File: src/rtl/elastic_pipeline.sv
// Elastic valid/ready register pipeline: PIPE_DEPTH collapsing register stages with an
// optional one-entry skid buffer that registers the upstream ready path, plus synchronous flush.
module elastic_pipeline #(
  parameter int unsigned       DATA_W     = 32,
  parameter int unsigned       PIPE_DEPTH = 1,
  parameter bit                REG_READY  = 1'b0,
  parameter bit                RST_EN     = 1'b1,
  parameter logic [DATA_W-1:0] RST_VAL    = '0
) (
  input  logic                            clk,
  input  logic                            rst,
  input  logic                            flush_i,
  input  logic                            valid_i,
  input  logic [DATA_W-1:0]               data_i,
  output logic                            ready_o,
  output logic                            valid_o,
  output logic [DATA_W-1:0]               data_o,
  input  logic                            ready_i,
  output logic [$clog2(PIPE_DEPTH+2)-1:0] count_o
);

  localparam int unsigned CntW = $clog2(PIPE_DEPTH + 2);

  if (PIPE_DEPTH == 0) begin : g_bypass
    assign valid_o = valid_i;
    assign data_o  = data_i;
    assign ready_o = ready_i;
    assign count_o = '0;
  end else begin : g_pipe
    logic [PIPE_DEPTH-1:0] valid_q;
    logic [PIPE_DEPTH-1:0] valid_d;
    logic [PIPE_DEPTH-1:0] load;
    logic [DATA_W-1:0]     data_q [PIPE_DEPTH];
    logic [DATA_W-1:0]     data_d [PIPE_DEPTH];
    logic                  in_valid;
    logic [DATA_W-1:0]     in_data;
    logic                  skid_valid_d;
    logic [CntW-1:0]       count_q;
    logic [CntW-1:0]       count_d;

    // A stage may load when it is empty or its successor loads; walks back from the output.
    always_comb begin
      logic nxt;
      nxt = ready_i;
      for (int k = int'(PIPE_DEPTH) - 1; k >= 0; k--) begin
        nxt     = !valid_q[k] || nxt;
        load[k] = nxt;
      end
    end

    always_comb begin
      valid_d = valid_q;
      data_d  = data_q;
      if (load[0]) begin
        valid_d[0] = in_valid;
        if (in_valid) begin
          data_d[0] = in_data;
        end
      end
      for (int k = 1; k < int'(PIPE_DEPTH); k++) begin
        if (load[k]) begin
          valid_d[k] = valid_q[k-1];
          if (valid_q[k-1]) begin
            data_d[k] = data_q[k-1];
          end
        end
      end
      // Flush drops every held beat but leaves the data registers untouched.
      if (flush_i) begin
        valid_d = '0;
        data_d  = data_q;
      end
    end

    always_comb begin
      count_d = CntW'(skid_valid_d);
      for (int k = 0; k < int'(PIPE_DEPTH); k++) begin
        count_d = count_d + CntW'(valid_d[k]);
      end
    end

    always_ff @(posedge clk or posedge rst) begin
      if (rst) begin
        valid_q <= '0;
        count_q <= '0;
      end else begin
        valid_q <= valid_d;
        count_q <= count_d;
      end
    end

    if (RST_EN) begin : g_data_rst
      always_ff @(posedge clk or posedge rst) begin
        if (rst) begin
          for (int k = 0; k < int'(PIPE_DEPTH); k++) begin
            data_q[k] <= RST_VAL;
          end
        end else begin
          data_q <= data_d;
        end
      end
    end else begin : g_data_nrst
      always_ff @(posedge clk) begin
        data_q <= data_d;
      end
    end

    if (REG_READY) begin : g_skid
      logic              skid_valid_q;
      logic [DATA_W-1:0] skid_data_q;
      logic [DATA_W-1:0] skid_data_d;

      assign in_valid = skid_valid_q || valid_i;
      assign in_data  = skid_valid_q ? skid_data_q : data_i;
      assign ready_o  = !skid_valid_q;

      // Skid captures an accepted beat only when stage 0 is blocked, i.e. the pipe is full.
      always_comb begin
        skid_valid_d = skid_valid_q;
        skid_data_d  = skid_data_q;
        if (skid_valid_q) begin
          if (load[0]) begin
            skid_valid_d = 1'b0;
          end
        end else if (valid_i && !load[0]) begin
          skid_valid_d = 1'b1;
          skid_data_d  = data_i;
        end
        if (flush_i) begin
          skid_valid_d = 1'b0;
          skid_data_d  = skid_data_q;
        end
      end

      always_ff @(posedge clk or posedge rst) begin
        if (rst) begin
          skid_valid_q <= 1'b0;
        end else begin
          skid_valid_q <= skid_valid_d;
        end
      end

      if (RST_EN) begin : g_skid_rst
        always_ff @(posedge clk or posedge rst) begin
          if (rst) begin
            skid_data_q <= RST_VAL;
          end else begin
            skid_data_q <= skid_data_d;
          end
        end
      end else begin : g_skid_nrst
        always_ff @(posedge clk) begin
          skid_data_q <= skid_data_d;
        end
      end
    end else begin : g_noskid
      assign in_valid     = valid_i;
      assign in_data      = data_i;
      assign ready_o      = load[0];
      assign skid_valid_d = 1'b0;
    end

    assign valid_o = valid_q[PIPE_DEPTH-1];
    assign data_o  = data_q[PIPE_DEPTH-1];
    assign count_o = count_q;
  end

endmodule
File: config.mk
export PLATFORM = ihp-sg13g2
export DESIGN_NAME = elastic_pipeline
export DESIGN_NICKNAME = d
export VERILOG_FILES = /design/src/rtl/elastic_pipeline.sv
export SDC_FILE = /design/constraint.sdc
export NUM_CORES = 1
export LEC_CHECK = 0
export ABC_AREA = 1
export BUFFER_PORTS_ARGS = -buffer_cell sg13g2_buf_2
export CAP_MARGIN = 20
export CORE_UTILIZATION = 50
export DETAILED_ROUTE_END_ITERATION = 8
export GPL_ROUTABILITY_DRIVEN = 0
export PLACE_DENSITY = 0.83
export SKIP_CTS_REPAIR_TIMING = 1
export SLEW_MARGIN = 10
export SYNTH_ARGS = -nofsm -noshare
export SYNTH_HDL_FRONTEND = slang
export SYNTH_SLANG_ARGS = --single-unit
File: constraint.sdc
create_clock -name clk -period 1.9 [get_ports clk]
set_input_delay 0.19 -clock clk [delete_from_list [all_inputs] [get_ports clk]]
set_output_delay 0.19 -clock clk [all_outputs]
set_load 0.05 [all_outputs]
Yosys cells after proc, flatten, opt, wreduce, memory -nomap -nowiden --
Cells that the tools add are included. Widths: inputs -> output; s select.
Cells by class: bitwise gates (word level) 1, muxes and demuxes 2, reduce and logical (&&, ||, !) cells 4
Operators with widths (number):
- $reduce_and 3->1 | 1
- $mux 1 | 2
- $reduce_bool 2->1 | 1
- $logic_not 1->1 | 1
- $logic_or 1x1->1 | 1
- $not 1->1 | 1
Word-level totals: input bits 37, output and inout bits 36, word-level logic and storage cells 9, register bits after elaboration 33

Longest topological paths before layout --
Gate-level depths: netlist (run 1).
depth after elaboration 4, depth in mapped cells 6, depth with buffers taken out 5

Worst setup path after synthesis (run 1) --
Ideal clock, no wire load.
kind register to register, start register count_o[0] (netlist name), end register g_pipe.data_q, in the netlist data_o[10], stages on the path, launching flop included 5, path buffers 1, library setup time 0.119 ns, clock period less this slack 0.907 ns, slack 0.993 ns, data arrival time 0.788 ns, required time 1.781 ns, cells stage by stage dfrbpq_1 nand2_2 buf_2 nand3_1 nand2_2
RTL lines:
- end signal, assigned | line 99 | data_q <= data_d;
- end, declared | line 33 | logic [DATA_W-1:0] data_q [PIPE_DEPTH];

==> impl_metrics.json, run 1 <==
{
  "layout.cells.most_common_list": "buf_2 (71), nand2_2 (62), dfrbpq_1 (33)",
  "cts_made_buffers": 9,
  "final_setup_tns_ns": 0,
  "wirelength_mm": 5.867,
  "synth_unique_cells": 12,
  "drt-initial-drc-count": 66,
  "nNetsFinal": 276,
  "die_y_um": 109.8,
  "post_route_cells_drive_above_1_share": 0.5902,
  "largest_cells_by_area_after_synthesis": "dfrbpq_1 (58%), nand2_2 (24%), nand3_1 (10%)",
  "die_x_um": 109.8,
  "hold_path_class": "input port to flop",
  "area_delta_synth_final_pct": 29.40,
  "numPortBuffers": 71,
  "worst_ep_required_time_ns": 2.00,
  "run_status": "completed",
  "route.detailed.wl_per_inst_um": 24.05,
  "pin_count": 73,
  "min_to": "count_o[0]",
  "synth.net_count": 185,
  "timing.slew.headroom": 0.9032,
  "post_synth_instance_area_um2": 2796,
  "netlist.top_cell.by_area": "dfrbpq_1",
  "tapcell.inserted": 0,
  "total_power_w": 0.001846,
  "wl_metal2_mm": 3.306,
  "hold_path.startpoint": "flush_i",
  "final.period_utilization": 0.6083,
  "drv_fanout": 0,
  "place_area_um2": 3449,
  "tritoncts_clock_tree": "done",
  "max_slew.worst_pin.slew_ns": 0.2428,
  "clkTransAtPathRegs_ns": 0.04,
  "worst_setup_path_end_kind": "flop",
  "report.final.setup_viol": 0,
  "vias_per_cell": 5.107,
  "cp_slowest_stage_delay_ns": 0.26,
  "clock_tree.root_cell": "buf_4",
  "critPathArrivalTime_ns": 1.26,
  "worst_ir_drop_vdd_mv": 6.586,
  "final_design_area_no_fill_um2": 3618,
  "finalHoldViolCount": 0,
  "cts_num_sinks": 33,
  "grt_max_degree": 9,
  "drtAntennaViolNets": 0,
  "r2r_cells": 6,
  "timing.hold.ws_ns": 0.1004,
  "final_common_cell": "buf_2",
  "grt_util_all_layers": 0.07045,
  "drt_pre_antenna_iters": 4,
  "wl_metal3_mm": 2.490,
  "timing.final.crit_period_ns": 1.156,
  "cts-root-to-sink-buffers": 2,
  "place_hpwl_mm": 4.699,
  "metal4RoutedLength_um": 70,
  "critical_path_peak_fanout": 8,
  "htreeDepth": 3,
  "number_of_global_route_vias_before_repair": 1322,
  "skew_ns": 0.004347,
  "layout.cells.non_filler": 244,
  "drcViolationCount": 0,
  "core_area_um2": 5343,
  "achievable-frequency_mhz": 865.2,
  "critical_path_class": "flop to flop",
  "number_of_antenna_violations_at_the_first_check_in_global_routing": 0,
  "syn_avg_cell_area_um2": 18.89,
  "critical_path.cell_chain": "nand2_2, nand2_2, buf_1, buf_1, nand2_2, nand2_2",
  "worst_skew_pair.late_latency_ns": 0.22,
  "synth_cells": 148,
  "first_pass_grt_wire_length_mm": 8.978,
  "worst_r2r_endpoint": "data_o[27]",
  "synth.top_cell.area_share": 0.5782,
  "fp.dieArea_um2": 12050,
  "crit_top_cell": "nand2_2",
  "r2r_slack_ns": 0.74,
  "synth-seq-cells": 33,
  "p_leak_nw": 132.5,
  "starting_density": 0.5233,
  "placed_cells": 228,
  "hold_path_depth": 2,
  "drv_cap": 0,
  "number_of_antenna_repair_diodes": 0,
  "vias": 1246,
  "powerDensity_nw_per_um2": 510.3,
  "grt_overflow": 0,
  "std_cell_rows": 19,
  "yosys_warnings": 1,
  "ys_seq_area_frac": 0.5782,
  "critPathSlowestCell": "buf_1",
  "rsz0062_at_grt": "false",
  "cp.buffers_inverters": 2,
  "timing.rr.start": "count_o[0]",
  "final_max_slew_viol_count": 0,
  "worst_path_dominant_cell_family": "buffers and inverters",
  "cp-start-kind": "flop"
}
[area by class of cell]
class	count	area, um2
Fill cell	271	1725
Sequential cell	33	1617
Multi-Input combinational cell	100	1014
Timing Repair Buffer	91	789.3
Clock buffer	9	130.6
Clock inverter	7	38.10
Inverter	3	21.77
Tie cell	1	7.258
[metal layers]
layer,GRT usage,part of all wire,vias to the layer above
Metal1,-,-,687
Metal2,0.1914,0.56,547
Metal3,0.1024,0.42,12
Metal4,0,0.012,0
Metal5,0,0,-
[logic make-up (layout without fill, tap and decap cells)]
family / count (synthesis) / after routing / synth area share
other: 1 / 1 / 0.002596
AND/OR/NAND/NOR: 99 / 99 / 0.3595
flip-flops: 33 / 33 / 0.5782
AO/OA/AOI/OAI: 1 / 1 / 0.003245
buffers and inverters: 14 / 110 / 0.05646
[synthesized netlist by cell type]
master and number:
nand2_2 62, nand3_1 32, buf_2 4, inv_4 1, nand2_1 4, inv_1 2, a21oi_1 1, dfrbpq_1 33
tielo 1, buf_1 4, buf_8 3, nor2_2 1
[worst register-to-register path, stage by stage (launching register included)]
cell and delay (ns):
dfrbpq_1 0.21, nand2_2 0.13, nand2_2 0.12, buf_1 0.19, buf_1 0.26, nand2_2 0.10, nand2_2 0.04
[flip-flops by register name, summed over array words and instances (netlist names)]
register,flops
data_o,32
count_o,1
[where the power goes]
part           internal (W)  switching [W]
clock network      0.000184       0.000171
registers           0.00105      0.0000424
logic              0.000124       0.000271
total               0.00136       0.000484
[worst max path at each step]
| stage | cells past startpoint | slack [ns] | endpoint | from |
|---|---|---|---|---|
| after detailed placement | 8 | 0.68 | data_o[27] | ready_i |
| after global routing | 6 | 0.63 | data_o[27] | count_o[0] |
| after CTS | 6 | 0.74 | data_o[27] | count_o[0] |
| final | 6 | 0.74 | data_o[27] | count_o[0] |
| after floorplan | 1 | 0.93 | count_o[0] | rst |
| after global placement | 8 | 0.72 | data_o[1] | ready_i |
[stage by stage]
| stage | worst slack (ns) | util |
|---|---|---|
| global route | 0.6252 | 0.6771 |
| CTS | 0.7371 | 0.6771 |
| finish | 0.7443 | 0.6771 |
| floorplan | 0.9303 | - |
| detailed placement | 0.6827 | 0.6455 |
| global placement | 0.7174 | 0.6455 |
(Power assumes the default switching activity.)
==> run 2, diff against run 1 <==
ABC_AREA = 0   (was 1)
CORE_UTILIZATION = 46   (was 50)
PLACE_DENSITY = 0.8   (was 0.83)
clock period = 1.2 ns   (was 1.9 ns; I/O delays follow)
==> impl_metrics.json, run 2 <==
{
  "run_status": "completed",
  "cts_made_buffers": 9,
  "drcViolationCount": 0,
  "layout.cells.most_common_list": "buf_2 (75), dfrbpq_1 (33), mux2_1 (30)",
  "number_of_global_route_vias_before_repair": 966,
  "htreeDepth": 3,
  "worst_path_dominant_cell_family": "buffers and inverters",
  "timing.final.crit_period_ns": 0.9307,
  "critical_path_peak_fanout": 8,
  "finalHoldViolCount": 0,
  "synth_unique_cells": 12,
  "drt_pre_antenna_iters": 3,
  "critical_path_class": "flop to flop",
  "numPortBuffers": 71,
  "metal4RoutedLength_um": 7,
  "skew_ns": 0.004176,
  "powerDensity_nw_per_um2": 933.1,
  "post-place-ws_ns": 0.2197,
  "crit_top_cell": "buf_2",
  "report.final.setup_viol": 0,
  "flip_flop_cell_with_the_highest_count_after_synthesis": "dfrbpq_1",
  "drtAntennaViolNets": 0,
  "ys_top_cells_by_count": "dfrbpq_1 (33), mux2_1 (30), buf_16 (3)",
  "synth.net_count": 115,
  "drt-initial-drc-count": 45,
  "fp.dieArea_um2": 11610,
  "tritoncts_clock_tree": "done",
  "die_x_um": 107.8,
  "p_leak_nw": 133.1,
  "netlist.top_cell.by_area": "dfrbpq_1",
  "number_of_antenna_repair_diodes": 0,
  "critical_path.cell_chain": "nand2b_2, and2_1, buf_2, buf_2, mux2_1",
  "nNetsFinal": 203,
  "post_route_cells_drive_above_1_share": 0.5088,
  "seq_power_share": 0.591,
  "power.share.switching": 0.2500,
  "place_area_um2": 2999,
  "drv_fanout": 0,
  "post-route-worst-setup-slack_ns": 0.2693,
  "layout.cells.non_filler": 171,
  "grt_max_degree": 9,
  "clock_tree.root_cell": "buf_4",
  "critPathArrivalTime_ns": 1.03,
  "final_setup_tns_ns": 0,
  "pin_count": 73,
  "worst_ir_drop_vdd_mv": 6.086,
  "place_hpwl_mm": 3.926,
  "regArea_um2": 1617,
  "worst_setup_path_end_kind": "flop",
  "cts-root-to-sink-buffers": 2,
  "std_cell_rows": 18,
  "final_design_area_no_fill_um2": 3168,
  "critPathSlowestCell": "dfrbpq_1",
  "syn_avg_cell_area_um2": 31.22,
  "tapcell.inserted": 0,
  "largest_register_ffs": 32,
  "leading_cell_type_by_number_of_instances_after_synthesis": "dfrbpq_1",
  "die_y_um": 107.8,
  "timing.hold.ws_ns": 0.02562,
  "timing.slew.headroom": 0.9115,
  "power.clock.fraction": 0.188,
  "achievable-frequency_mhz": 1074,
  "max_slew.worst_pin.slew_ns": 0.2219,
  "core_area_um2": 4932,
  "drv_cap": 0,
  "vias": 841,
  "worst_ep_required_time_ns": 1.30,
  "cp.buffers_inverters": 2,
  "grt_overflow": 0,
  "synth_cells": 78,
  "cp_slowest_stage_delay_ns": 0.20,
  "first_pass_grt_wire_length_mm": 6.897,
  "cts_num_sinks": 33,
  "final.period_utilization": 0.7756,
  "rsz0062_at_grt": "false",
  "post_synth_instance_area_um2": 2435,
  "final_common_cell": "buf_2",
  "final_max_slew_viol_count": 0,
  "area_taken_by_multi_input_logic_gates_um2": 626.0,
  "yosys_warnings": 1,
  "grt_util_all_layers": 0.05887,
  "cell_internal_power_dissipation_w": 0.002217,
  "placed_cells": 155,
  "starting_density": 0.4937,
  "clkTransAtPathRegs_ns": 0.04,
  "route.detailed.wl_per_inst_um": 27.54,
  "ys_seq_area_frac": 0.6639,
  "wl_metal2_mm": 2.630,
  "wirelength_mm": 4.709,
  "synth-seq-cells": 33,
  "worst_skew_pair.late_latency_ns": 0.22,
  "p_switching_w": 0.0007389,
  "wl_metal3_mm": 2.070,
  "area_delta_synth_final_pct": 30.10,
  "largest_cells_by_area_after_synthesis": "dfrbpq_1 (66%), mux2_1 (22%), buf_16 (5.6%)",
  "layout.filler_cells": 247,
  "combinationalPowerShare": 0.221,
  "vias_per_cell": 4.918,
  "synth.top_cell.area_share": 0.6639,
  "number_of_antenna_violations_at_the_first_check_in_global_routing": 0,
  "cp-start-kind": "flop",
  "hold_path_class": "input port to flop"
}
-- run 2: cell types whose count changed after synthesis, moves of 2 or more --
cell     before  now
mux2_1        0   30
mux2_2        0    2
nand2_1       4    0
nand2_2      62    0
buf_1         4    2
buf_8         3    1
buf_2         4    0
buf_16        0    3
nand3_1      32    0
-- run 2: power by group through the flow --
stage               Sequential, W  Combinational (W)  Clock [W]
finish                    0.00175           0.000654   0.000556
global route              0.00176           0.000685   0.000616
CTS                       0.00175           0.000663   0.000568
detailed placement        0.00176           0.000660          0
global placement          0.00176           0.000653          0
floorplan                 0.00205           0.000170          0
-- run 2: path summary, 6_finish.rpt --
check,from,end,slack [ns],cells past startpoint
worst max-delay path,count_o[0],data_o[17],0.27,5
worst min-delay path,flush_i,count_o[0],0.03,2
worst max register to register,count_o[0],data_o[17],0.27,5
worst min register to register,data_o[22],data_o[22],0.32,1
max in group asynchronous,rst,data_o[24],0.68,3
min in group asynchronous,rst,data_o[14],0.22,2
-- run 2: final cells by class --
| cell class | instances | area share |
|---|---|---|
| flip-flops and latches | 33 | 0.5103 |
| multi-input cells | 36 | 0.1976 |
| repair buffers | 83 | 0.2331 |
| tie cells | 1 | 0.002291 |
| clock inverters | 7 | 0.01203 |
| inverters | 2 | 0.003436 |
| clock buffers | 9 | 0.04124 |
-- run 2: worst reg2reg max path: cells and delay by family, from the launching register on --
family	cells	stage delay [ns]
DFF	1	0.20
buffers and inverters	2	0.29
muxes	1	0.19
and+or+nand+nor	2	0.14
-- run 2: metrics by stage --
stage               utilization  power, W
floorplan                     -  0.002222
global placement         0.6082  0.002412
finish                   0.6424  0.002956
CTS                      0.6424  0.002981
detailed placement       0.6082  0.002425
global route             0.6424  0.003066
-- run 2: cells by family (layout without fill, tap and decap cells) --
kind of cell	count (synthesis)	after routing	share of synthesized area
muxes	32	32	0.2399
AOI/OAI and AO/OA	1	1	0.003726
and+or+nand+nor	3	3	0.01341
other	1	1	0.002981
buffers and inverters	8	101	0.07601
DFF	33	33	0.6639
-- run 2: metal layers --
layer | part of all wire | vias up | track usage
Metal5 | 0 | - | 0
Metal4 | 0.0015 | 0 | 0
Metal3 | 0.44 | 3 | 0.09015
Metal2 | 0.56 | 368 | 0.1529
Metal1 | - | 470 | -
==> run 3, diff against run 2 <==
ABC_AREA = 1   (was 0)
CORE_UTILIZATION = 44   (was 46)
PLACE_DENSITY = 0.78   (was 0.8)
clock period = 0.85 ns   (was 1.2 ns; I/O delays follow)
==> impl_metrics.json, run 3 (synthesized netlist as in run 1, its figures left out) <==
{
  "max_slew.worst_pin.slew_ns": 0.1998,
  "area_delta_synth_final_pct": 33.35,
  "hold_path_class": "input port to flop",
  "final_common_cell": "buf_2",
  "report.final.setup_viol": 0,
  "skew_ns": 0.002160,
  "critical_path_class": "flop to flop",
  "critical_path_peak_fanout": 6,
  "tapcell.inserted": 0,
  "first_pass_grt_wire_length_mm": 8.920,
  "wirelength_mm": 5.916,
  "drtAntennaViolNets": 0,
  "utilization": 0.6227,
  "cts-root-to-sink-buffers": 2,
  "layout.cells.non_filler": 250,
  "clkTransAtPathRegs_ns": 0.04,
  "grt_max_degree": 9,
  "critPathSlowestCell": "dfrbpq_2",
  "htreeDepth": 3,
  "worst_path_dominant_cell_family": "buffers and inverters",
  "die_x_um": 114.7,
  "critPathArrivalTime_ns": 0.91,
  "cts_num_sinks": 33,
  "worst_skew_pair.late_latency_ns": 0.22,
  "drv_cap": 0,
  "vias": 1266,
  "cts_made_buffers": 9,
  "post-place-ws_ns": 0.05198,
  "std_cell_rows": 20,
  "drt-initial-drc-count": 71,
  "fp.dieArea_um2": 13160,
  "pin_count": 73,
  "vias_per_cell": 5.064,
  "placed_cells": 233,
  "clock_tree.root_cell": "buf_4",
  "r2r_cells": 5,
  "post_route_cells_drive_above_1_share": 0.6240,
  "timing.hold.ws_ns": 0.03946,
  "post-route-worst-setup-slack_ns": 0.04063,
  "number_of_antenna_repair_diodes": 0,
  "cp_slowest_stage_delay_ns": 0.19,
  "number_of_cells_on_the_critical_path": 5,
  "largest_register_ffs": 32,
  "starting_density": 0.4670,
  "crit_top_cell": "nand2_2",
  "run_status": "completed",
  "grt_overflow": 0,
  "layout.cells.most_common_list": "buf_2 (76), nand2_2 (62), nand3_1 (32), dfrbpq_1 (32), buf_1 (15)",
  "achievable-frequency_mhz": 1236,
  "worst_ir_drop_vdd_mv": 9.145,
  "rsz0062_at_grt": "true",
  "r2r_slack_ns": 0.04,
  "place_hpwl_mm": 4.907,
  "worst_ep_required_time_ns": 0.95,
  "grt_util_all_layers": 0.06455,
  "timing.final.crit_period_ns": 0.8094,
  "die_y_um": 114.7,
  "core_area_um2": 5988,
  "timing.slew.headroom": 0.9203,
  "route.detailed.wl_per_inst_um": 23.66,
  "nNetsFinal": 282,
  "drv_fanout": 0,
  "cp.buffers_inverters": 2,
  "critical_path.cell_chain": "nand2_2, buf_1, buf_2, nand3_1, nand2_2",
  "final_max_slew_viol_count": 0,
  "powerDensity_nw_per_um2": 1109,
  "number_of_global_route_vias_before_repair": 1377,
  "drcViolationCount": 0,
  "tritoncts_clock_tree": "done",
  "numPortBuffers": 71,
  "p_leak_nw": 165.3,
  "number_of_antenna_violations_at_the_first_check_in_global_routing": 0,
  "finalHoldViolCount": 0,
  "cp-start-kind": "flop",
  "worst_setup_path_end_kind": "flop",
  "drt_pre_antenna_iters": 4,
  "hold_path_depth": 3,
  "final.period_utilization": 0.9522
}
## run 3: routing by layer
layer   track usage  part of all wire  up-vias  routed length, um
Metal1            -                 -      700                  -
Metal2       0.1628              0.55      545               3258
Metal3       0.1025              0.43       19               2567
Metal4            0             0.013        2                 75
Metal5            0            0.0024        -                 14
## run 3: worst paths after layout
check,from,endpoint
max in group asynchronous,rst,data_o[25]
worst min register to register,data_o[28],data_o[28]
worst min-delay path,data_i[5],data_o[5]
min in group asynchronous,rst,data_o[17]
worst max-delay path,count_o[0],data_o[30]
worst max register to register,count_o[0],data_o[30]
## run 3: metrics by stage
| step | setup TNS, ns | instance area, um2 | power [W] |
|---|---|---|---|
| finish | 0 | 3729 | 0.004133 |
| global route | -0.008037 | 3729 | 0.004282 |
| CTS | -0.01222 | 3705 | 0.004161 |
| detailed placement | 0 | 3536 | 0.003378 |
| global placement | 0 | 3536 | 0.003364 |
| floorplan | 0 | 2800 | 0.003071 |
## run 3: cell type report
type                            count  area (um2)
Tie cell                            1       7.258
Fill cell                         326        2259
Clock buffer                        9       130.6
Sequential cell                    33        1618
Inverter                            3       23.59
Multi-Input combinational cell    100        1014
Clock inverter                      7       38.10
Timing Repair Buffer               97       896.3
## run 3: worst register-to-register path: cells and delay by family, from the launching register on
| family | cells | stage delay [ns] |
|---|---|---|
| DFF | 1 | 0.19 |
| and+or+nand+nor | 3 | 0.22 |
| buffers and inverters | 2 | 0.28 |
## run 3: where the power goes
part | switching (W) | internal [W] | total [W]
Sequential | 0.0000932 | 0.00236 | 0.00245
Clock | 0.000373 | 0.000412 | 0.000785
Combinational | 0.000603 | 0.000295 | 0.000899
